`src/rtl/mem_stage_if.sv`:
```
// Data-memory request/acknowledge bus between the MEM stage and memory.
// The stage is the master; the memory model or controller is the slave.
interface mem_stage_if;
    logic        mem_req;
    logic        mem_we;
    logic [31:0] mem_addr;
    logic [31:0] mem_wdata;
    logic [31:0] mem_rdata;
    logic        mem_ack;

    modport master (
        output mem_req, mem_we, mem_addr, mem_wdata,
        input  mem_rdata, mem_ack
    );

    modport slave (
        input  mem_req, mem_we, mem_addr, mem_wdata,
        output mem_rdata, mem_ack
    );
endinterface

```
`src/rtl/mem_stage.sv`:
```
// Memory-access stage: issues loads/stores on a req/ack bus and stalls upstream.
// It holds the MEM-to-WB register and aborts accesses after a bounded wait.
module mem_stage #(
    parameter int TIMEOUT = 15
) (
    input  logic             clk,
    input  logic             rst,
    input  logic             WB_EN_IN,
    input  logic             MEM_R_EN_IN,
    input  logic             MEM_W_EN_IN,
    input  logic [31:0]      ALUResIn,
    input  logic [31:0]      STValIn,
    input  logic [4:0]       destIn,
    mem_stage_if.master      bus,
    output logic             freeze,
    output logic             bus_err,
    output logic             WB_EN,
    output logic             MEM_R_EN,
    output logic [31:0]      ALURes,
    output logic [31:0]      MemData,
    output logic [4:0]       dest
);
    localparam int CW = $clog2(TIMEOUT + 1);
    localparam logic [CW-1:0] LIMIT = CW'(TIMEOUT);

    typedef enum logic {S_IDLE, S_ACCESS} state_t;

    state_t      r_state, w_state;
    logic [CW-1:0] r_wcnt, w_wcnt;
    logic        r_req, w_req;
    logic        r_we, w_we;
    logic [31:0] r_addr, w_addr;
    logic [31:0] r_wdata, w_wdata;
    logic        r_err, w_err;
    logic        r_lwb, w_lwb;
    logic        r_lrd, w_lrd;
    logic [31:0] r_lalu, w_lalu;
    logic [4:0]  r_ldest, w_ldest;
    logic        r_wb, w_wb;
    logic        r_rd, w_rd;
    logic [31:0] r_alu, w_alu;
    logic [31:0] r_mdata, w_mdata;
    logic [4:0]  r_dest, w_dest;
    logic        w_freeze;
    logic        w_access;

    assign w_access = MEM_R_EN_IN | MEM_W_EN_IN;

    // Next-state, bus and MEM-to-WB values; the MEM-to-WB default is a bubble
    always_comb begin
        w_state  = r_state;
        w_wcnt   = r_wcnt;
        w_req    = r_req;
        w_we     = r_we;
        w_addr   = r_addr;
        w_wdata  = r_wdata;
        w_err    = r_err;
        w_lwb    = r_lwb;
        w_lrd    = r_lrd;
        w_lalu   = r_lalu;
        w_ldest  = r_ldest;
        w_wb     = 1'b0;
        w_rd     = 1'b0;
        w_alu    = '0;
        w_mdata  = '0;
        w_dest   = '0;
        w_freeze = 1'b0;
        unique case (r_state)
            S_IDLE: begin
                if (w_access) begin
                    w_lwb    = WB_EN_IN;
                    w_lrd    = MEM_R_EN_IN & ~MEM_W_EN_IN;
                    w_lalu   = ALUResIn;
                    w_ldest  = destIn;
                    w_req    = 1'b1;
                    w_we     = MEM_W_EN_IN;
                    w_addr   = {ALUResIn[31:2], 2'b00};
                    w_wdata  = STValIn;
                    w_state  = S_ACCESS;
                    w_wcnt   = CW'(1);
                    w_freeze = 1'b1;
                end else begin
                    w_wb   = WB_EN_IN;
                    w_alu  = ALUResIn;
                    w_dest = destIn;
                end
            end
            S_ACCESS: begin
                if (bus.mem_ack) begin
                    w_wb    = r_lwb;
                    w_rd    = r_lrd;
                    w_alu   = r_lalu;
                    w_dest  = r_ldest;
                    w_mdata = r_lrd ? bus.mem_rdata : 32'h0;
                    w_req   = 1'b0;
                    w_state = S_IDLE;
                    w_wcnt  = '0;
                end else if (r_wcnt == LIMIT) begin
                    w_req   = 1'b0;
                    w_err   = 1'b1;
                    w_state = S_IDLE;
                    w_wcnt  = '0;
                end else begin
                    w_freeze = 1'b1;
                    w_wcnt   = r_wcnt + CW'(1);
                end
            end
            default: w_state = S_IDLE;
        endcase
    end

    // State, bus and pipeline registers with synchronous reset
    always_ff @(posedge clk) begin
        if (rst) begin
            r_state <= S_IDLE;
            r_wcnt  <= '0;
            r_req   <= 1'b0;
            r_we    <= 1'b0;
            r_addr  <= '0;
            r_wdata <= '0;
            r_err   <= 1'b0;
            r_lwb   <= 1'b0;
            r_lrd   <= 1'b0;
            r_lalu  <= '0;
            r_ldest <= '0;
            r_wb    <= 1'b0;
            r_rd    <= 1'b0;
            r_alu   <= '0;
            r_mdata <= '0;
            r_dest  <= '0;
        end else begin
            r_state <= w_state;
            r_wcnt  <= w_wcnt;
            r_req   <= w_req;
            r_we    <= w_we;
            r_addr  <= w_addr;
            r_wdata <= w_wdata;
            r_err   <= w_err;
            r_lwb   <= w_lwb;
            r_lrd   <= w_lrd;
            r_lalu  <= w_lalu;
            r_ldest <= w_ldest;
            r_wb    <= w_wb;
            r_rd    <= w_rd;
            r_alu   <= w_alu;
            r_mdata <= w_mdata;
            r_dest  <= w_dest;
        end
    end

    assign bus.mem_req   = r_req;
    assign bus.mem_we    = r_we;
    assign bus.mem_addr  = r_addr;
    assign bus.mem_wdata = r_wdata;
    assign freeze        = w_freeze;
    assign bus_err       = r_err;
    assign WB_EN         = r_wb;
    assign MEM_R_EN      = r_rd;
    assign ALURes        = r_alu;
    assign MemData       = r_mdata;
    assign dest          = r_dest;
endmodule

```
`src/flat_wrapper.sv`:
```
// flat-port wrapper written by rule: the top's interface ports become plain ports
module mem_stage_flat 
#(
    parameter int TIMEOUT = 15
)
  (clk, rst, WB_EN_IN, MEM_R_EN_IN, MEM_W_EN_IN, ALUResIn, STValIn, destIn, freeze, bus_err, WB_EN, MEM_R_EN, ALURes, MemData, dest, bus_mem_req, bus_mem_we, bus_mem_addr, bus_mem_wdata, bus_mem_rdata, bus_mem_ack);
  mem_stage_if bus_i ();
  input  logic clk;
  input  logic rst;
  input  logic WB_EN_IN;
  input  logic MEM_R_EN_IN;
  input  logic MEM_W_EN_IN;
  input  logic [31:0] ALUResIn;
  input  logic [31:0] STValIn;
  input  logic [4:0] destIn;
  output logic freeze;
  output logic bus_err;
  output logic WB_EN;
  output logic MEM_R_EN;
  output logic [31:0] ALURes;
  output logic [31:0] MemData;
  output logic [4:0] dest;
  output wire logic [$bits(bus_i.mem_req)-1:0] bus_mem_req;
  output wire logic [$bits(bus_i.mem_we)-1:0] bus_mem_we;
  output wire logic [$bits(bus_i.mem_addr)-1:0] bus_mem_addr;
  output wire logic [$bits(bus_i.mem_wdata)-1:0] bus_mem_wdata;
  input wire logic [$bits(bus_i.mem_rdata)-1:0] bus_mem_rdata;
  input wire logic [$bits(bus_i.mem_ack)-1:0] bus_mem_ack;
  assign bus_mem_req = bus_i.mem_req;
  assign bus_mem_we = bus_i.mem_we;
  assign bus_mem_addr = bus_i.mem_addr;
  assign bus_mem_wdata = bus_i.mem_wdata;
  assign bus_i.mem_rdata = bus_mem_rdata;
  assign bus_i.mem_ack = bus_mem_ack;
  mem_stage #(.TIMEOUT(TIMEOUT)) u_core (.clk(clk), .rst(rst), .WB_EN_IN(WB_EN_IN), .MEM_R_EN_IN(MEM_R_EN_IN), .MEM_W_EN_IN(MEM_W_EN_IN), .ALUResIn(ALUResIn), .STValIn(STValIn), .destIn(destIn), .bus(bus_i), .freeze(freeze), .bus_err(bus_err), .WB_EN(WB_EN), .MEM_R_EN(MEM_R_EN), .ALURes(ALURes), .MemData(MemData), .dest(dest));
endmodule
```
`config.mk`:
```
export PLATFORM = asap7
export DESIGN_NAME = mem_stage_flat
export DESIGN_NICKNAME = d
export VERILOG_FILES = /design/src/rtl/mem_stage_if.sv /design/src/rtl/mem_stage.sv /design/src/flat_wrapper.sv
export SDC_FILE = /design/constraint.sdc
export NUM_CORES = 1
export LEC_CHECK = 0
export ABC_CLOCK_PERIOD_IN_PS = 151
export BUFFER_PORTS_ARGS = -buffer_cell BUFx2_ASAP7_75t_R
export CORE_ASPECT_RATIO = 1.1
export CORE_MARGIN = 1.2
export CORE_UTILIZATION = 50
export CORNER = BC
export CTS_BUF_LIST = BUFx4_ASAP7_75t_R BUFx8_ASAP7_75t_R BUFx16f_ASAP7_75t_R
export CTS_CLUSTER_DIAMETER = 8
export DETAILED_ROUTE_END_ITERATION = 8
export PLACE_DENSITY = 0.92
export SYNTH_ARGS = -nofsm -noshare
export SYNTH_HDL_FRONTEND = slang
export SYNTH_SLANG_ARGS = --single-unit
```
`constraint.sdc`:
```
# times in ps, capacitances in fF
create_clock -name clk -period 151 [get_ports clk]
set_input_delay 7.55 -clock clk [delete_from_list [all_inputs] [get_ports clk]]
set_output_delay 7.55 -clock clk [all_outputs]
set_load 10 [all_outputs]
```
`asap7_excerpts/config.mk`:
```
# Excerpt of asap7/config.mk
# A value set with ?= is a default, which the design's own settings replace.
export DONT_USE_CELLS          = *x1p*_ASAP7* *xp*_ASAP7*
export DONT_USE_CELLS          += SDF* ICG*
export PLACE_DENSITY ?= 0.60
export MIN_ROUTING_LAYER       ?= M2
export MIN_CLK_ROUTING_LAYER   ?= M4
export MAX_ROUTING_LAYER       ?= M7
```
`asap7_excerpts/tech.lef`:
```
# Excerpt of asap7/lef/asap7_tech_1x_201209.lef
LAYER M1
  TYPE ROUTING ;
  DIRECTION VERTICAL ;
  PITCH 0.036 ;
  WIDTH 0.018 ;
END M1
LAYER M2
  TYPE ROUTING ;
  DIRECTION HORIZONTAL ;
  WIDTH 0.018 ;
  PITCH 0.045 0.036 ;
END M2
LAYER M3
  TYPE ROUTING ;
  DIRECTION VERTICAL ;
  PITCH 0.036 ;
  WIDTH 0.018 ;
END M3
LAYER M4
  TYPE ROUTING ;
  DIRECTION HORIZONTAL ;
  PITCH 0.048 ;
  WIDTH 0.024 ;
END M4
LAYER M5
  TYPE ROUTING ;
  DIRECTION VERTICAL ;
  PITCH 0.048 ;
  WIDTH 0.024 ;
END M5
LAYER M6
  TYPE ROUTING ;
  DIRECTION HORIZONTAL ;
  PITCH 0.064 ;
  WIDTH 0.032 ;
END M6
LAYER M7
  TYPE ROUTING ;
  DIRECTION VERTICAL ;
  PITCH 0.064 ;
  WIDTH 0.032 ;
  TYPE ROUTING ;
  DIRECTION VERTICAL ;
END M7
# Excerpt of asap7/lef/asap7sc7p5t_28_R_1x_220121a.lef
SITE asap7sc7p5t
  CLASS CORE ;
  SIZE 0.054 BY 0.270 ;
END asap7sc7p5t
```
`asap7_excerpts/setRC.tcl`:
```
# Excerpt of asap7/setRC.tcl
# kohm/um and fF/um, for estimates until the routed wires are extracted.
set_layer_rc -layer M2 -resistance 4.62311E-02 -capacitance 1.84542E-01
set_layer_rc -layer M3 -resistance 3.63251E-02 -capacitance 1.53955E-01
set_layer_rc -layer M4 -resistance 2.03083E-02 -capacitance 1.89434E-01
set_layer_rc -layer M5 -resistance 1.93005E-02 -capacitance 1.71593E-01
set_layer_rc -layer M6 -resistance 1.18619E-02 -capacitance 1.76146E-01
set_layer_rc -layer M7 -resistance 1.25311E-02 -capacitance 1.47030E-01
set_wire_rc -signal -resistance 3.23151E-02 -capacitance 1.73323E-01
set_wire_rc -clock -resistance 5.13971E-02 -capacitance 1.44549E-01
```
`asap7_excerpts/cells.lib`:
```
/* Excerpt of the cell library that the flow read, with its values unchanged. It holds, for a
   selection of cell families, the type with the most total area after synthesis of the first run.
   Some cells of the worst setup path after synthesis of the first run are included. Delay tables
   are given for some arcs of that path, cut to the rows and columns near its slews and loads. Of an
   arc's conditions, only those that set its delay on the path are kept. Units and nominal
   conditions, the same in each file, are given once. Other cells, attributes and tables are
   omitted. */
/* asap7/lib/NLDM/asap7sc7p5t_AO_RVT_FF_nldm_211120.lib.gz */
library (asap7sc7p5t_AO_RVT_FF_nldm_211120) {
  delay_model : table_lookup;
  capacitive_load_unit (1,ff);
  leakage_power_unit : "1pW";
  time_unit : "1ps";
  voltage_unit : "1V";
  nom_temperature : 0;
  nom_voltage : 0.77;
  operating_conditions (PVT_0P77V_0C) {
    process : 1;
    temperature : 0;
    voltage : 0.77;
  }
  lu_table_template (delay_template_7x7_x1) {
    variable_1 : input_net_transition;
    variable_2 : total_output_net_capacitance;
  }
  cell (AO21x1_ASAP7_75t_R) {
    area : 0.08748;
    pin (Y) {
      direction : output;
      function : "(A1 * A2) + (B)";
      max_capacitance : 46.08;
      timing () {
        related_pin : "B";
        timing_sense : positive_unate;
        timing_type : combinational;
        when : "(!A1 * A2)";
        cell_rise (delay_template_7x7_x1) {
          index_1 ("20, 40, 80");
          index_2 ("5.76, 11.52");
          values ( \
            "27.7224, 42.8609", \
            "30.5959, 45.7958", \
            "34.2678, 49.4493" \
          );
        }
      }
    }
    pin (A1) {
      direction : input;
      capacitance : 0.620008;
    }
    pin (A2) {
      direction : input;
      capacitance : 0.634173;
    }
    pin (B) {
      direction : input;
      capacitance : 0.634463;
    }
  }
}
/* asap7/lib/NLDM/asap7sc7p5t_INVBUF_RVT_FF_nldm_220122.lib.gz */
library (asap7sc7p5t_INVBUF_RVT_FF_nldm_211120) {
  lu_table_template (delay_template_7x7_x1) {
    variable_1 : input_net_transition;
    variable_2 : total_output_net_capacitance;
  }
  cell (BUFx2_ASAP7_75t_R) {
    area : 0.0729;
    pin (Y) {
      direction : output;
      function : "A";
      max_capacitance : 92.16;
      timing () {
        related_pin : "A";
        timing_sense : positive_unate;
        timing_type : combinational;
        cell_rise (delay_template_7x7_x1) {
          index_1 ("5, 10");
          index_2 ("2.88, 5.76, 11.52");
          values ( \
            "15.1458, 19.2469, 27.0069", \
            "16.6819, 20.7855, 28.5441" \
          );
        }
      }
    }
    pin (A) {
      direction : input;
      capacitance : 0.577042;
    }
  }
  cell (BUFx6f_ASAP7_75t_R) {
    area : 0.1458;
    pin (Y) {
      direction : output;
      function : "A";
      max_capacitance : 184.32;
      timing () {
        related_pin : "A";
        timing_sense : positive_unate;
        timing_type : combinational;
        cell_rise (delay_template_7x7_x1) {
          index_1 ("10, 20");
          index_2 ("2.88, 5.76");
          values ( \
            "12.7552, 14.4453", \
            "15.2904, 17.0001" \
          );
        }
      }
    }
    pin (A) {
      direction : input;
      capacitance : 1.33316;
    }
  }
  cell (INVx1_ASAP7_75t_R) {
    area : 0.04374;
    leakage_power () {
      value : 32.6162;
    }
    pin (Y) {
      direction : output;
      function : "!A";
      max_capacitance : 46.08;
    }
    pin (A) {
      direction : input;
      capacitance : 0.683716;
    }
  }
}
/* asap7/lib/NLDM/asap7sc7p5t_OA_RVT_FF_nldm_211120.lib.gz */
library (asap7sc7p5t_OA_RVT_FF_nldm_211120) {
  lu_table_template (delay_template_7x7_x1) {
    variable_1 : input_net_transition;
    variable_2 : total_output_net_capacitance;
  }
  cell (OA211x2_ASAP7_75t_R) {
    area : 0.11664;
    leakage_power () {
      value : 109.87;
    }
    pin (Y) {
      direction : output;
      function : "(A1 * B * C) + (A2 * B * C)";
      max_capacitance : 92.16;
    }
    pin (A1) {
      direction : input;
      capacitance : 0.541166;
    }
    pin (A2) {
      direction : input;
      capacitance : 0.570419;
    }
    pin (B) {
      direction : input;
      capacitance : 0.437017;
    }
    pin (C) {
      direction : input;
      capacitance : 0.447261;
    }
  }
  cell (OA21x2_ASAP7_75t_R) {
    area : 0.10206;
    pin (Y) {
      direction : output;
      function : "(A1 * B) + (A2 * B)";
      max_capacitance : 92.16;
      timing () {
        related_pin : "B";
        timing_sense : positive_unate;
        timing_type : combinational;
        when : "(A1 * !A2)";
        cell_rise (delay_template_7x7_x1) {
          index_1 ("5, 10, 20");
          index_2 ("1.44, 2.88");
          values ( \
            "16.2206, 18.7715", \
            "17.1387, 19.688", \
            "18.9316, 21.4773" \
          );
        }
      }
    }
    pin (A1) {
      direction : input;
      capacitance : 0.618357;
    }
    pin (A2) {
      direction : input;
      capacitance : 0.64849;
    }
    pin (B) {
      direction : input;
      capacitance : 0.636321;
    }
  }
}
/* asap7/lib/NLDM/asap7sc7p5t_SIMPLE_RVT_FF_nldm_211120.lib.gz */
library (asap7sc7p5t_SIMPLE_RVT_FF_nldm_250407) {
  lu_table_template (delay_template_7x7) {
    variable_1 : input_net_transition;
    variable_2 : total_output_net_capacitance;
  }
  cell (AND2x2_ASAP7_75t_R) {
    area : 0.08748;
    pin (Y) {
      direction : output;
      function : "(A * B)";
      max_capacitance : 92.16;
      timing () {
        related_pin : "B";
        timing_sense : positive_unate;
        timing_type : combinational;
        cell_rise (delay_template_7x7) {
          index_1 ("40, 80, 160");
          index_2 ("1.44, 2.88");
          values ( \
            "22.2, 24.7497", \
            "26.787, 29.3834", \
            "32.2677, 35.0826" \
          );
        }
      }
    }
    pin (A) {
      direction : input;
      capacitance : 0.565527;
    }
    pin (B) {
      direction : input;
      capacitance : 0.577011;
    }
  }
  cell (OR2x2_ASAP7_75t_R) {
    area : 0.08748;
    cell_leakage_power : 106.799;
    leakage_power () {
      value : 106.799;
    }
    pin (Y) {
      direction : output;
      function : "(A) + (B)";
      max_capacitance : 92.16;
    }
    pin (A) {
      direction : input;
      capacitance : 0.574119;
    }
    pin (B) {
      direction : input;
      capacitance : 0.572042;
    }
  }
}
/* asap7/lib/NLDM/asap7sc7p5t_SEQ_RVT_FF_nldm_220123.lib */
library (asap7sc7p5t_SEQ_RVT_FF_nldm_220123) {
  lu_table_template (delay_template_7x7) {
    variable_1 : input_net_transition;
    variable_2 : total_output_net_capacitance;
  }
  cell (DFFHQNx1_ASAP7_75t_R) {
    area : 0.2916;
    leakage_power () {
      value : 150.698;
    }
    pin (QN) {
      direction : output;
      function : "IQN";
      max_capacitance : 46.08;
      timing () {
        related_pin : "CLK";
        timing_sense : non_unate;
        timing_type : rising_edge;
        cell_rise (delay_template_7x7) {
          index_1 ("5, 10, 20");
          index_2 ("0.72, 1.44");
          values ( \
            "33.7549, 37.0862", \
            "35.3278, 38.6193", \
            "37.8917, 41.225" \
          );
        }
      }
    }
    pin (CLK) {
      direction : input;
      capacitance : 0.52201;
    }
    pin (D) {
      direction : input;
      capacitance : 0.62135;
    }
    ff (IQN,IQNN) {
      clocked_on : "CLK";
      next_state : "!D";
    }
  }
}
```
---- The excerpt's cells in the synthesized netlist of the first run ----
instances and area
  cell type                      number  area of all instances (um^2)
  DFFHQNx1                       150     43.740
  OA211x2                        71      8.281
  INVx1                          151     6.605
  OR2x2                          70      6.124
  BUFx2                          54      3.937
  AND2x2                         34      2.974
  AO21x1                         4       0.350
  OA21x2                         2       0.204
  BUFx6f                         1       0.146
  types not in the excerpt (17)  81      9.112
  all cells                      618     81.473

---- Worst setup path after synthesis of the first run, arc by arc ----
OpenSTA, ideal clock, no wires.
start of the path
  path kind ............................... register to register
  launch clock arrival .................... 0.0 ps
arcs
  cell type  pins       edges         input slew (ps)  fanout  output load (fF)  arc delay (ps)
  DFFHQNx1   CLK -> QN  rise -> rise  0.0              1       1.33              35.1
  BUFx6f     A -> Y     rise -> rise  16.7             6       4.98              15.7
  OA21x2     B -> Y     rise -> rise  8.6              1       0.58              15.4
  BUFx2      A -> Y     rise -> rise  6.2              10      5.86              19.8
  AO21x1     B -> Y     rise -> rise  20.3             2       10.58             40.4
  AND2x2     B -> Y     rise -> rise  64.9             1       0.62              23.6
at the end point
  arrival ................................. 149.9 ps
  required time ........................... 135.8 ps
  path slack .............................. -14.1 ps

==> impl_metrics.env, run 1 <==
export IMPL_netlist_instances=618
export IMPL_synth_compound_area_frac=0.182
export IMPL_root_buffer="BUFx4"
export IMPL_ys_types=26
export IMPL_ys_seq_area_frac=0.537
export IMPL_yosysWarnings=1
export IMPL_synthFlopType="DFFHQNx1"
export IMPL_ctsLongestPathBuffers=2
export IMPL_status="stopped before the end"
export IMPL_grt_max_degree=51
export IMPL_synth_comb_area_leader="compound AO/OA/AOI/OAI gates"
export IMPL_numCtsBuffers=17
export IMPL_synth_xor_xnor_area_share=0
export IMPL_async_reset_ff_frac=0
export IMPL_start_util=0.509
export IMPL_cts_sinks=150
export IMPL_syn_area_per_cell_um2=0.132
export IMPL_worst_endpoint_kind="primary output"
export IMPL_synth_simple_area_share=0.134
export IMPL_dp_hpwl_um=1350
export IMPL_flow_first_error="[ERROR DPL-0038] Utilization greater than 100%, impossible to legalize"
export IMPL_h_tree_depth=4
export IMPL_failed_stage="5_1_grt"
export IMPL_io_buffers=243
export IMPL_io_pins=246
export IMPL_synth_seq_cells=150
export IMPL_die_w_um=14.6
export IMPL_num_rows=49
export IMPL_grt_worst_endpoint="freeze"
export IMPL_synth_cell_area_um2=81.5
export IMPL_gp_congestion=0.557
export IMPL_synthAdderAreaFrac=0
export IMPL_die_h_um=15.8
-- cells by family after synthesis --
| group | after synthesis |
|---|---|
| AOI/OAI and AO/OA | 122 |
| other | 1 |
| and+or+nand+nor | 124 |
| DFF | 150 |
| buffers and inverters | 221 |
-- timing repair --
action	4_1_cts
hold buffers	195
pin swaps	26
resized for setup	335
setup buffers	29
endpoints found under the setup margin	165
endpoints found under the hold margin	150
cloned	3
-- synth_stat cells, types with 2 or more instances --
master,instances,area [um^2]
OA21x2,2,0.204
OR3x1,3,0.262
BUFx2,54,3.94
DFFHQNx1,150,43.7
AND2x2,34,2.97
BUFx3,14,1.22
AO22x1,37,4.86
NOR2x1,4,0.350
NAND2x1,2,0.175
INVx1,151,6.60
AO21x1,4,0.350
AND3x1,8,0.700
OA211x2,71,8.28
OR2x2,70,6.12
AOI21x1,2,0.233
OAI21x1,2,0.233
-- stage by stage --
step | area [um^2] | instances | setup TNS, ps | worst slack [ps]
after floorplan | 81.5 | 619 | 0 | 1.29
after global placement | 98.9 | 909 | -11.2 | -1.11
after detailed placement | 98.9 | 909 | -79.5 | -3.73
after CTS | 132 | 1168 | -1020 | -45.1
==> run 2: changes to the inputs <==
==> config.mk (replaced) <==
export PLATFORM = asap7
export DESIGN_NAME = mem_stage_flat
export DESIGN_NICKNAME = d
export VERILOG_FILES = /design/src/rtl/mem_stage_if.sv /design/src/rtl/mem_stage.sv /design/src/flat_wrapper.sv
export SDC_FILE = /design/constraint.sdc
export NUM_CORES = 1
export LEC_CHECK = 0
export ABC_CLOCK_PERIOD_IN_PS = 151
export BUFFER_PORTS_ARGS = -buffer_cell BUFx2_ASAP7_75t_R
export CORE_MARGIN = 1.2
export CORE_UTILIZATION = 40
export CORNER = BC
export DETAILED_ROUTE_END_ITERATION = 8
export PLACE_DENSITY_LB_ADDON = 0.15
export SYNTH_ARGS = -nofsm -noshare
export SYNTH_HDL_FRONTEND = slang
export SYNTH_SLANG_ARGS = --single-unit
==> run 2 against run 1 <==
- the flow now finishes, with violations (negative setup slack)
- synthesized cell count unchanged
- synthesized area unchanged
==> impl_metrics.env, run 2 <==
export IMPL_status="finished with violations"
export IMPL_violations="negative setup slack"
export IMPL_die_w_um=16.7
export IMPL_dp_hpwl_um=1370
export IMPL_ctsLongestPathBuffers=2
export IMPL_routed_via_density=5.83
export IMPL_cp_arrival_ps=174
export IMPL_required_ps=143
export IMPL_yosysWarnings=1
export IMPL_hold_path_class="input pin to flip-flop"
export IMPL_synth_area_leaders="DFFHQNx1 54%, OA211x2 10%, INVx1 8.1%"
export IMPL_syn_area_per_cell_um2=0.132
export IMPL_die_h_um=16.7
export IMPL_synthFlopType="DFFHQNx1"
export IMPL_io_pins=246
export IMPL_pre_cts_ws_ps=-3.02
export IMPL_rr_worst_depth=7
export IMPL_insertion_delay_ps=62
export IMPL_worstSetupPathType="flip-flop to output port"
export IMPL_synth_seq_cells=150
export IMPL_vias=7743
export IMPL_fin_ws_ps=-30.3
export IMPL_h_tree_depth=4
export IMPL_min_path_cells=5
export IMPL_ant_nets=0
export IMPL_placed_cells=914
export IMPL_post_route_period_util=1.20
export IMPL_fillers=866
export IMPL_finalCriticalPeriod_ps=181
export IMPL_r2r_end="u_core.r_lalu[13]"
export IMPL_netlist_instances=618
export IMPL_p_per_area_nw_per_um2=32600
export IMPL_area_growth_pct=66.5
export IMPL_drv_slew=0
export IMPL_drt_total_wl_um=2410
export IMPL_synth_cell_area_um2=81.5
export IMPL_first_pass_iters=4
export IMPL_layout_commonest_cell="BUFx2"
export IMPL_synth_top_area_cell="DFFHQNx1"
export IMPL_diodes=0
export IMPL_final_cell_mix="593 x BUFx2, 150 x INVx1, 150 x DFFHQNx1, 71 x OA211x2, 70 x OR2x2"
export IMPL_instances_no_fill=1329
export IMPL_setup_viol=142
export IMPL_tightest_slew_ps=59.4
export IMPL_root_buffer="BUFx4"
export IMPL_numCtsBuffers=17
export IMPL_ys_types=26
export IMPL_num_rows=52
export IMPL_nets=1319
export IMPL_drv_cap=0
export IMPL_core_um2=199
export IMPL_cts_sinks=150
export IMPL_start_util=0.409
export IMPL_leakagePower_nw=86.4
export IMPL_gp_congestion=0.524
export IMPL_grt_pass1_wl_um=3190
export IMPL_grt_pass1_vias=6758
export IMPL_whs_endpoint="u_core.r_wcnt[1]"
export IMPL_max_vdd_ir_drop_mv=9.73
export IMPL_io_buffers=243
export IMPL_drc_errors=0
export IMPL_hold_violations=0
export IMPL_maxSlewHeadroom=0.814
export IMPL_ys_seq_area_frac=0.537
export IMPL_crit_path_start_kind="flip-flop"
export IMPL_r2r_setup_slack_ps=-25
export IMPL_clock_skew_ps=4.03
export IMPL_die_area_um2=278
export IMPL_synth_most_common_cell="INVx1"
export IMPL_drive_gt1_frac=0.704
export IMPL_cts_tree="built"
export IMPL_total_power_mw=4.42
export IMPL_hold_start="bus_mem_ack"
export IMPL_register_area_um2=43.7
export IMPL_r2r_start="u_core.r_state"
export IMPL_grt_usage=0.0880
export IMPL_cp_max_fo=2
export IMPL_overflow=0
export IMPL_wl_per_cell_um=1.81
export IMPL_grt_max_degree=52
export IMPL_synthTopCellsByCount="151 x INVx1, 150 x DFFHQNx1, 71 x OA211x2"
export IMPL_synth_top_area_frac=0.537
export IMPL_fmax_mhz=5510
export IMPL_end_kind="output port"
export IMPL_clk_pin_slew_ps=14
export IMPL_rsz0062_at_grt="yes"
export IMPL_multi_input_area_um2=25.8
export IMPL_async_reset_ff_frac=0
export IMPL_drt_iter0_markers=124
==> run 2: how the worst max path moves through the flow <==
| stage | start | endpoint | slack [ps] | depth (start not counted) |
|---|---|---|---|---|
| CTS | u_core.r_state | freeze | -31 | 4 |
| finish | u_core.r_state | freeze | -30 | 4 |
| detailed placement | u_core.r_state | u_core.bus.mem_wdata[16] | -3 | 4 |
| global placement | u_core.r_state | freeze | -0.7 | 4 |
| floorplan | u_core.r_state | u_core.r_state | 1 | 5 |
| global route | u_core.r_state | freeze | -37 | 4 |
==> run 2: logic make-up (layout without fill, tap and decap cells) <==
logic type | Yosys count | in the layout | share of synthesized area
other cells | 1 | 2 | 0.000537
compound gates | 122 | 122 | 0.182
flops | 150 | 150 | 0.537
simple gates | 124 | 124 | 0.134
buf+inv | 221 | 827 | 0.147
==> run 2: area by class of cell <==
cell class / count / area share
multi-input cells: 246 / 0.190
repair buffers: 643 / 0.362
tie cells: 2 / 0.000645
flip-flops and latches: 150 / 0.322
clock buffers: 23 / 0.0391
inverters: 152 / 0.0492
well taps: 104 / 0.0224
clock inverters: 9 / 0.0137
==> run 2: report_power, final <==
group	total [mW]	switching [mW]	internal, mW
Combinational	1.04	0.560	0.476
Clock	1.74	0.686	1.05
Sequential	1.64	0.0273	1.62
Total	4.42	1.27	3.14
==> run 2: metal layers <==
layer / GRT usage / wire length, um
M2: 0.191 / 876
M6: 0 / 0
M3: 0.165 / 1160
M5: 0.0414 / 129
M4: 0.0353 / 240
M7: 0 / 0
==> run 2: timing repair <==
item,4_1_cts,5_1_grt
setup buffers,9,7
resized for setup,15,40
hold buffers,192,165
gates cloned,0,11
hold endpoints to repair,150,90
setup endpoints to repair,1,150
pin swaps,66,1
==> run 2: worst max-delay path, cell delays in order (launching register included) <==
cell and delay (ps):
DFFHQNx1 42, BUFx3 18, OA21x2 14, AO21x2 20, BUFx6f 17
==> run 2: per-stage QoR <==
stage	hold WS [ps]	instance area [um^2]	TNS (ps)	utilization
2_1_floorplan	2.28	81.5	0	-
3_3_place_gp	22.0	98.9	-1.29	0.496
3_5_place_dp	21.7	98.9	-60.8	0.496
4_1_cts	-20.8	121	-924	0.609
5_1_grt	1.28	136	-2795	0.680
6_report	2.69	136	-2191	0.680
(Power assumes the default switching activity.)
==> run 3: changes to the inputs <==
--- a/config.mk
+++ b/config.mk
@@ -7,8 +7,9 @@
 export LEC_CHECK = 0
 export ABC_CLOCK_PERIOD_IN_PS = 151
 export BUFFER_PORTS_ARGS = -buffer_cell BUFx2_ASAP7_75t_R
+export CAP_MARGIN = 5
 export CORE_MARGIN = 1.2
-export CORE_UTILIZATION = 40
+export CORE_UTILIZATION = 50
 export CORNER = BC
 export DETAILED_ROUTE_END_ITERATION = 8
 export PLACE_DENSITY_LB_ADDON = 0.15
==> run 3 against run 2 <==
- largest cell class unchanged
- global-route usage up 2.5 points
- critical endpoint unchanged
- critical path depth down 1
- highest routed layer unchanged
- largest power group is now registers
- the flow still finishes with violations (negative setup slack)
- die area down 17%
- via count up 6.0%
==> impl_metrics.env, run 3 (synthesized netlist as in run 2, its figures left out) <==
export IMPL_placed_cells=904
export IMPL_drv_slew=0
export IMPL_required_ps=143
export IMPL_insertion_delay_ps=62
export IMPL_routed_via_density=6.17
export IMPL_dp_hpwl_um=1400
export IMPL_hold_path_class="input pin to flip-flop"
export IMPL_gp_congestion=0.550
export IMPL_grt_pass1_wl_um=3330
export IMPL_cp_arrival_ps=173
export IMPL_grt_max_degree=52
export IMPL_clk_pin_slew_ps=12
export IMPL_slowest_delay_ps=39
export IMPL_crit_path_start_kind="flip-flop"
export IMPL_maxSlewHeadroom=0.810
export IMPL_max_vdd_ir_drop_mv=11.1
export IMPL_post_route_period_util=1.19
export IMPL_overflow=0
export IMPL_drt_total_wl_um=2850
export IMPL_layout_commonest_cell="BUFx2"
export IMPL_rsz0062_at_grt="yes"
export IMPL_wl_per_cell_um=2.14
export IMPL_post_dp_cell_area_um2=98.8
export IMPL_worstPathCellList="OR4x1 -> AO21x2 -> BUFx6f"
export IMPL_fmax_mhz=5550
export IMPL_tns_ps=-1887
export IMPL_p_int_mw=3.06
export IMPL_wl_m3_um=1460
export IMPL_setup_viol=134
export IMPL_wl_m2_um=910
export IMPL_drc_errors=0
export IMPL_violations="negative setup slack"
export IMPL_crit_buf_inv=1
export IMPL_io_pins=246
export IMPL_finalCriticalPeriod_ps=180
export IMPL_vias=8206
export IMPL_drv_cap=0
export IMPL_final_cell_mix="595 x BUFx2, 150 x INVx1, 149 x DFFHQNx1, 71 x OA211x2, 70 x OR2x2"
export IMPL_cp_max_fo=2
export IMPL_finalInstanceArea_um2=138
export IMPL_pwr_share_clk=0.366
export IMPL_p_per_area_nw_per_um2=31300
export IMPL_p_seq_frac=0.383
export IMPL_area_growth_pct=69.1
export IMPL_cts_sinks=150
export IMPL_clock_skew_ps=3.43
export IMPL_diodes=0
export IMPL_drt_iter0_markers=204
export IMPL_end_kind="output port"
export IMPL_io_buffers=243
export IMPL_cts_tree="built"
export IMPL_h_tree_depth=4
export IMPL_num_rows=46
export IMPL_crit_slowest_cell="DFFHQNx1"
export IMPL_comb_power_share=0.252
export IMPL_die_h_um=15.2
export IMPL_nets=1333
export IMPL_ctsLongestPathBuffers=2
export IMPL_numCtsBuffers=17
export IMPL_power_switching_mw=1.25
export IMPL_grt_usage=0.113
export IMPL_grt_pass1_vias=6979
export IMPL_die_w_um=15.2
export IMPL_hold_violations=0
export IMPL_die_area_um2=230
export IMPL_wl_m4_um=335
export IMPL_instances_no_fill=1330
export IMPL_swShare=0.289
export IMPL_core_um2=158
export IMPL_tightest_slew_ps=60.8
export IMPL_cp_top_family="flip-flops"
export IMPL_fin_ws_ps=-29.1
export IMPL_start_util=0.517
export IMPL_leakagePower_nw=91.3
export IMPL_worstSetupPathType="flip-flop to output port"
export IMPL_first_pass_iters=4
export IMPL_ant_nets=0
export IMPL_drive_gt1_frac=0.727
export IMPL_root_buffer="BUFx4"
export IMPL_status="finished with violations"
==> run 3: changes by cell type in the layout (fill, tap and decap cells not counted), moves of 2 or more <==
cell	before	now
AND3x4	0	2
BUFx6f	19	30
BUFx12f	1	6
AO22x2	2	25
BUFx4f	4	1
AND2x4	0	16
INVx3	0	5
AO22x1	36	13
CKINVDCx5p33	4	0
AND2x2	34	18
BUFx2	593	595
==> run 3: worst paths after layout <==
kind,start,to,slack (ps),cells after the start
min,bus_mem_ack,u_core.r_state,4,5
max,u_core.r_wcnt[2],freeze,-29,3
min reg2reg,u_core.r_lwb,u_core.WB_EN,44,2
max reg2reg,u_core.r_state,u_core.ALURes[6],-23,8
==> run 3: area by class of cell <==
class / instances / area [um^2]
timing repair buffer: 657 / 51.7
sequential: 150 / 43.8
multi-input combinational: 246 / 27.3
fill: 517 / 19.8
inverter: 152 / 6.69
clock buffer: 23 / 4.90
tap: 92 / 2.68
clock inverter: 8 / 0.700
tie: 2 / 0.0875
==> run 3: repair_timing <==
item,CTS,global route
pin swaps,4,36
setup buffers,13,8
setup endpoints to repair,70,148
hold buffers,192,165
endpoints found under the hold margin,150,86
gates cloned,7,12
gates resized for setup,36,88
==> run 3: routing by layer <==
layer / GRT usage / part of all wire / up-vias
M4: 0.0471 / 0.12 / 160
M1: - / - / 3111
M7: 0 / 0 / -
M2: 0.218 / 0.32 / 4230
M5: 0.0455 / 0.049 / 0
M6: 0 / 0 / 0
M3: 0.241 / 0.51 / 705
==> run 3: worst register-to-register path: stages (launching register included) <==
cell	delay, ps
DFFHQNx2	48
BUFx6f	17
BUFx6f	12
INVx3	5
BUFx3	12
AND3x4	23
BUFx6f	16
BUFx6f	12
AO22x1	19
==> run 3: power groups by stage <==
stage	clock network, mW	logic (mW)	registers, mW
finish	1.57	1.09	1.65
global route	1.62	1.11	1.65
CTS	1.57	0.935	1.65
detailed placement	0	0.773	1.69
global placement	0	0.765	1.69
floorplan	0	0.613	1.69
==> run 3: per-stage QoR <==
| stage | utilization | power, mW | hold slack (ps) | worst slack [ps] |
|---|---|---|---|---|
| 3_3_place_gp | 0.627 | 2.46 | 22.3 | -6.68 |
| 5_1_grt | 0.874 | 4.39 | 1.47 | -33.7 |
| 3_5_place_dp | 0.627 | 2.46 | 22.4 | -9.11 |
| 4_1_cts | 0.769 | 4.15 | -21.0 | -28.7 |
| 2_1_floorplan | - | 2.30 | 2.28 | 1.29 |
| 6_report | 0.874 | 4.31 | 3.80 | -29.1 |
==> run 4: changes to the inputs <==
--- a/config.mk
+++ b/config.mk
@@ -5,11 +5,12 @@
 export SDC_FILE = /design/constraint.sdc
 export NUM_CORES = 1
 export LEC_CHECK = 0
+export ABC_AREA = 1
 export ABC_CLOCK_PERIOD_IN_PS = 151
 export BUFFER_PORTS_ARGS = -buffer_cell BUFx2_ASAP7_75t_R
 export CAP_MARGIN = 5
 export CORE_MARGIN = 1.2
-export CORE_UTILIZATION = 50
+export CORE_UTILIZATION = 35
 export CORNER = BC
 export DETAILED_ROUTE_END_ITERATION = 8
 export PLACE_DENSITY_LB_ADDON = 0.15
==> run 4 against run 3 <==
- critical path type unchanged
- synthesized area rose by 13%
- highest routed layer unchanged
- via count rose by 5.4%
- clock power fell by 6%
- the flow still finishes with violations (negative setup slack)
- worst setup slack got worse by 4.3 ps
- clock-buffer cell count fell by 3
==> impl_metrics.env, run 4 <==
export IMPL_status="finished with violations"
export IMPL_violations="negative setup slack"
export IMPL_grtUsagem2=0.171
export IMPL_setup_viol=133
export IMPL_core_um2=258
export IMPL_grt_pass1_wl_um=3540
export IMPL_syn_area_per_cell_um2=0.127
export IMPL_maxSlewHeadroom=0.652
export IMPL_grt_pass1_vias=7254
export IMPL_diodes=0
export IMPL_cts_sinks=150
export IMPL_post_route_period_util=1.22
export IMPL_h_tree_depth=4
export IMPL_cp_arrival_ps=177
export IMPL_r2r_start="u_core.r_state"
export IMPL_tightest_slew_ps=111
export IMPL_start_util=0.358
export IMPL_area_growth_pct=77.0
export IMPL_die_h_um=18.6
export IMPL_grt_max_degree=49
export IMPL_top_usage_layer="M2"
export IMPL_layout_commonest_cell="BUFx2"
export IMPL_drv_slew=0
export IMPL_ys_types=22
export IMPL_rsz0062_at_grt="yes"
export IMPL_die_w_um=18.6
export IMPL_yosysWarnings=1
export IMPL_r2r_setup_slack_ps=-24
export IMPL_io_buffers=243
export IMPL_dp_hpwl_um=1550
export IMPL_drc_errors=0
export IMPL_hold_slack_ps=0.0996
export IMPL_rr_worst_depth=8
export IMPL_max_vdd_ir_drop_mv=11.4
export IMPL_synth_most_common_cell="NAND2x1"
export IMPL_grt_util_m3=0.152
export IMPL_use_m4=0.0416
export IMPL_num_rows=59
export IMPL_drv_cap=0
export IMPL_gp_congestion=0.521
export IMPL_instances_no_fill=1586
export IMPL_wl_per_cell_um=1.73
export IMPL_vias=8649
export IMPL_synth_seq_cells=150
export IMPL_leakagePower_nw=109
export IMPL_finalCriticalPeriod_ps=184
export IMPL_io_pins=246
export IMPL_end_kind="output port"
export IMPL_ctsLongestPathBuffers=2
export IMPL_die_area_um2=348
export IMPL_synth_area_leaders="DFFHQNx1 47%, NAND2x1 16%, AOI21x1 8.6%"
export IMPL_routed_via_density=5.45
export IMPL_synthTopCellsByCount="174 x NAND2x1, 150 x DFFHQNx1, 146 x INVx1"
export IMPL_cts_tree="built"
export IMPL_crit_path_start_kind="flip-flop"
export IMPL_grt_usage=0.0791
export IMPL_async_reset_ff_frac=0
export IMPL_fillers=1177
export IMPL_clock_skew_ps=5.31
export IMPL_min_path_cells=4
export IMPL_p_per_area_nw_per_um2=26600
export IMPL_worstSetupPathType="flip-flop to output port"
export IMPL_netlist_instances=728
export IMPL_hold_path_class="input pin to flip-flop"
export IMPL_synthFlopType="DFFHQNx1"
export IMPL_ys_seq_area_frac=0.474
export IMPL_drt_total_wl_um=2750
export IMPL_synth_top_area_cell="DFFHQNx1"
export IMPL_fin_ws_ps=-33.4
export IMPL_final_cell_mix="638 x BUFx2, 150 x DFFHQNx1, 123 x NAND2x1, 118 x INVx1, 72 x BUFx3"
export IMPL_drive_gt1_frac=0.640
export IMPL_placed_cells=1052
export IMPL_required_ps=143
export IMPL_synth_cell_area_um2=92.4
export IMPL_hold_violations=0
export IMPL_numCtsBuffers=17
export IMPL_nets=1563
export IMPL_first_pass_iters=3
export IMPL_hold_start="rst"
export IMPL_synth_top_area_frac=0.474
export IMPL_drt_iter0_markers=92
export IMPL_clk_pin_slew_ps=13
export IMPL_fmax_mhz=5420
export IMPL_r2r_end="u_core.bus.mem_wdata[29]"
export IMPL_ant_nets=0
export IMPL_root_buffer="BUFx4"
export IMPL_overflow=0
export IMPL_cp_max_fo=3
export IMPL_whs_endpoint="u_core.bus_err"
export IMPL_insertion_delay_ps=65
## run 4: kinds of logic after synthesis
group | share of synthesized area
and+or+nand+nor | 0.223
buffers and inverters | 0.136
DFF | 0.474
AOI/OAI and AO/OA | 0.166
other | 0.000474
## run 4: through the flow
| step | power [mW] | instance area (um^2) | TNS, ps | util | worst slack (ps) |
|---|---|---|---|---|---|
| 6_report | 4.35 | 164 | -1975 | 0.634 | -33.4 |
| 5_1_grt | 4.46 | 164 | -2643 | 0.634 | -41.2 |
| 4_1_cts | 4.10 | 137 | -501 | 0.532 | -34.5 |
| 3_5_place_dp | 2.47 | 112 | -169 | 0.433 | -9.63 |
| 3_3_place_gp | 2.47 | 112 | -125 | 0.433 | -8.30 |
| 2_1_floorplan | 2.29 | 92.5 | 0 | - | 4.56 |
## run 4: repair_timing
action | CTS | global route
setup endpoints to repair | 107 | 193
hold endpoints to repair | 149 | 133
cloned | 5 | 6
hold buffers | 222 | 235
gates resized for setup | 83 | 173
setup buffers | 12 | 23
pin swaps | 5 | 32
## run 4: worst max-delay path, cell delays in order (launching register included)
cell and delay [ps]:
DFFHQNx1 43, INVx3 13, NAND2x2 7, AOI21x1 12
INVx2 10, NAND2x2 9, BUFx6f 16
## run 4: how the worst max path moves through the flow
stage                                   end  cells past startpoint      startpoint
after floorplan           u_core.r_lalu[19]                      8  u_core.r_state
after global placement    u_core.r_ldest[3]                      6  u_core.r_state
after detailed placement  u_core.r_ldest[3]                      6  u_core.r_state
after CTS                            freeze                      6  u_core.r_state
after global routing                 freeze                      6  u_core.r_state
final                                freeze                      6  u_core.r_state
## run 4: area by class of cell
| cell class | count | area (um^2) | share of cell area |
|---|---|---|---|
| Timing Repair Buffer | 780 | 63.9 | 0.391 |
| Sequential cell | 150 | 43.7 | 0.267 |
| Multi-Input combinational cell | 357 | 39.9 | 0.244 |
| Inverter | 148 | 6.95 | 0.0425 |
| Clock buffer | 20 | 4.04 | 0.0247 |
| Tap cell | 118 | 3.44 | 0.0210 |
| Clock inverter | 11 | 1.49 | 0.00909 |
| Tie cell | 2 | 0.0875 | 0.000535 |
## run 4: power by group
group          internal, mW  leakage (nW)  switching, mW  total (mW)
Sequential             1.59          24.5         0.0381        1.63
Clock                 0.799          4.68          0.676        1.48
Combinational         0.567          79.4          0.677        1.24
Total                  2.96           109           1.39        4.35
## run 4: routing by layer
layer | up-vias | wire length [um]
M1 | 3596 | -
M2 | 4471 | 1000
M3 | 473 | 1350
M4 | 109 | 296
M5 | 0 | 98
M6 | 0 | 0
M7 | - | 0
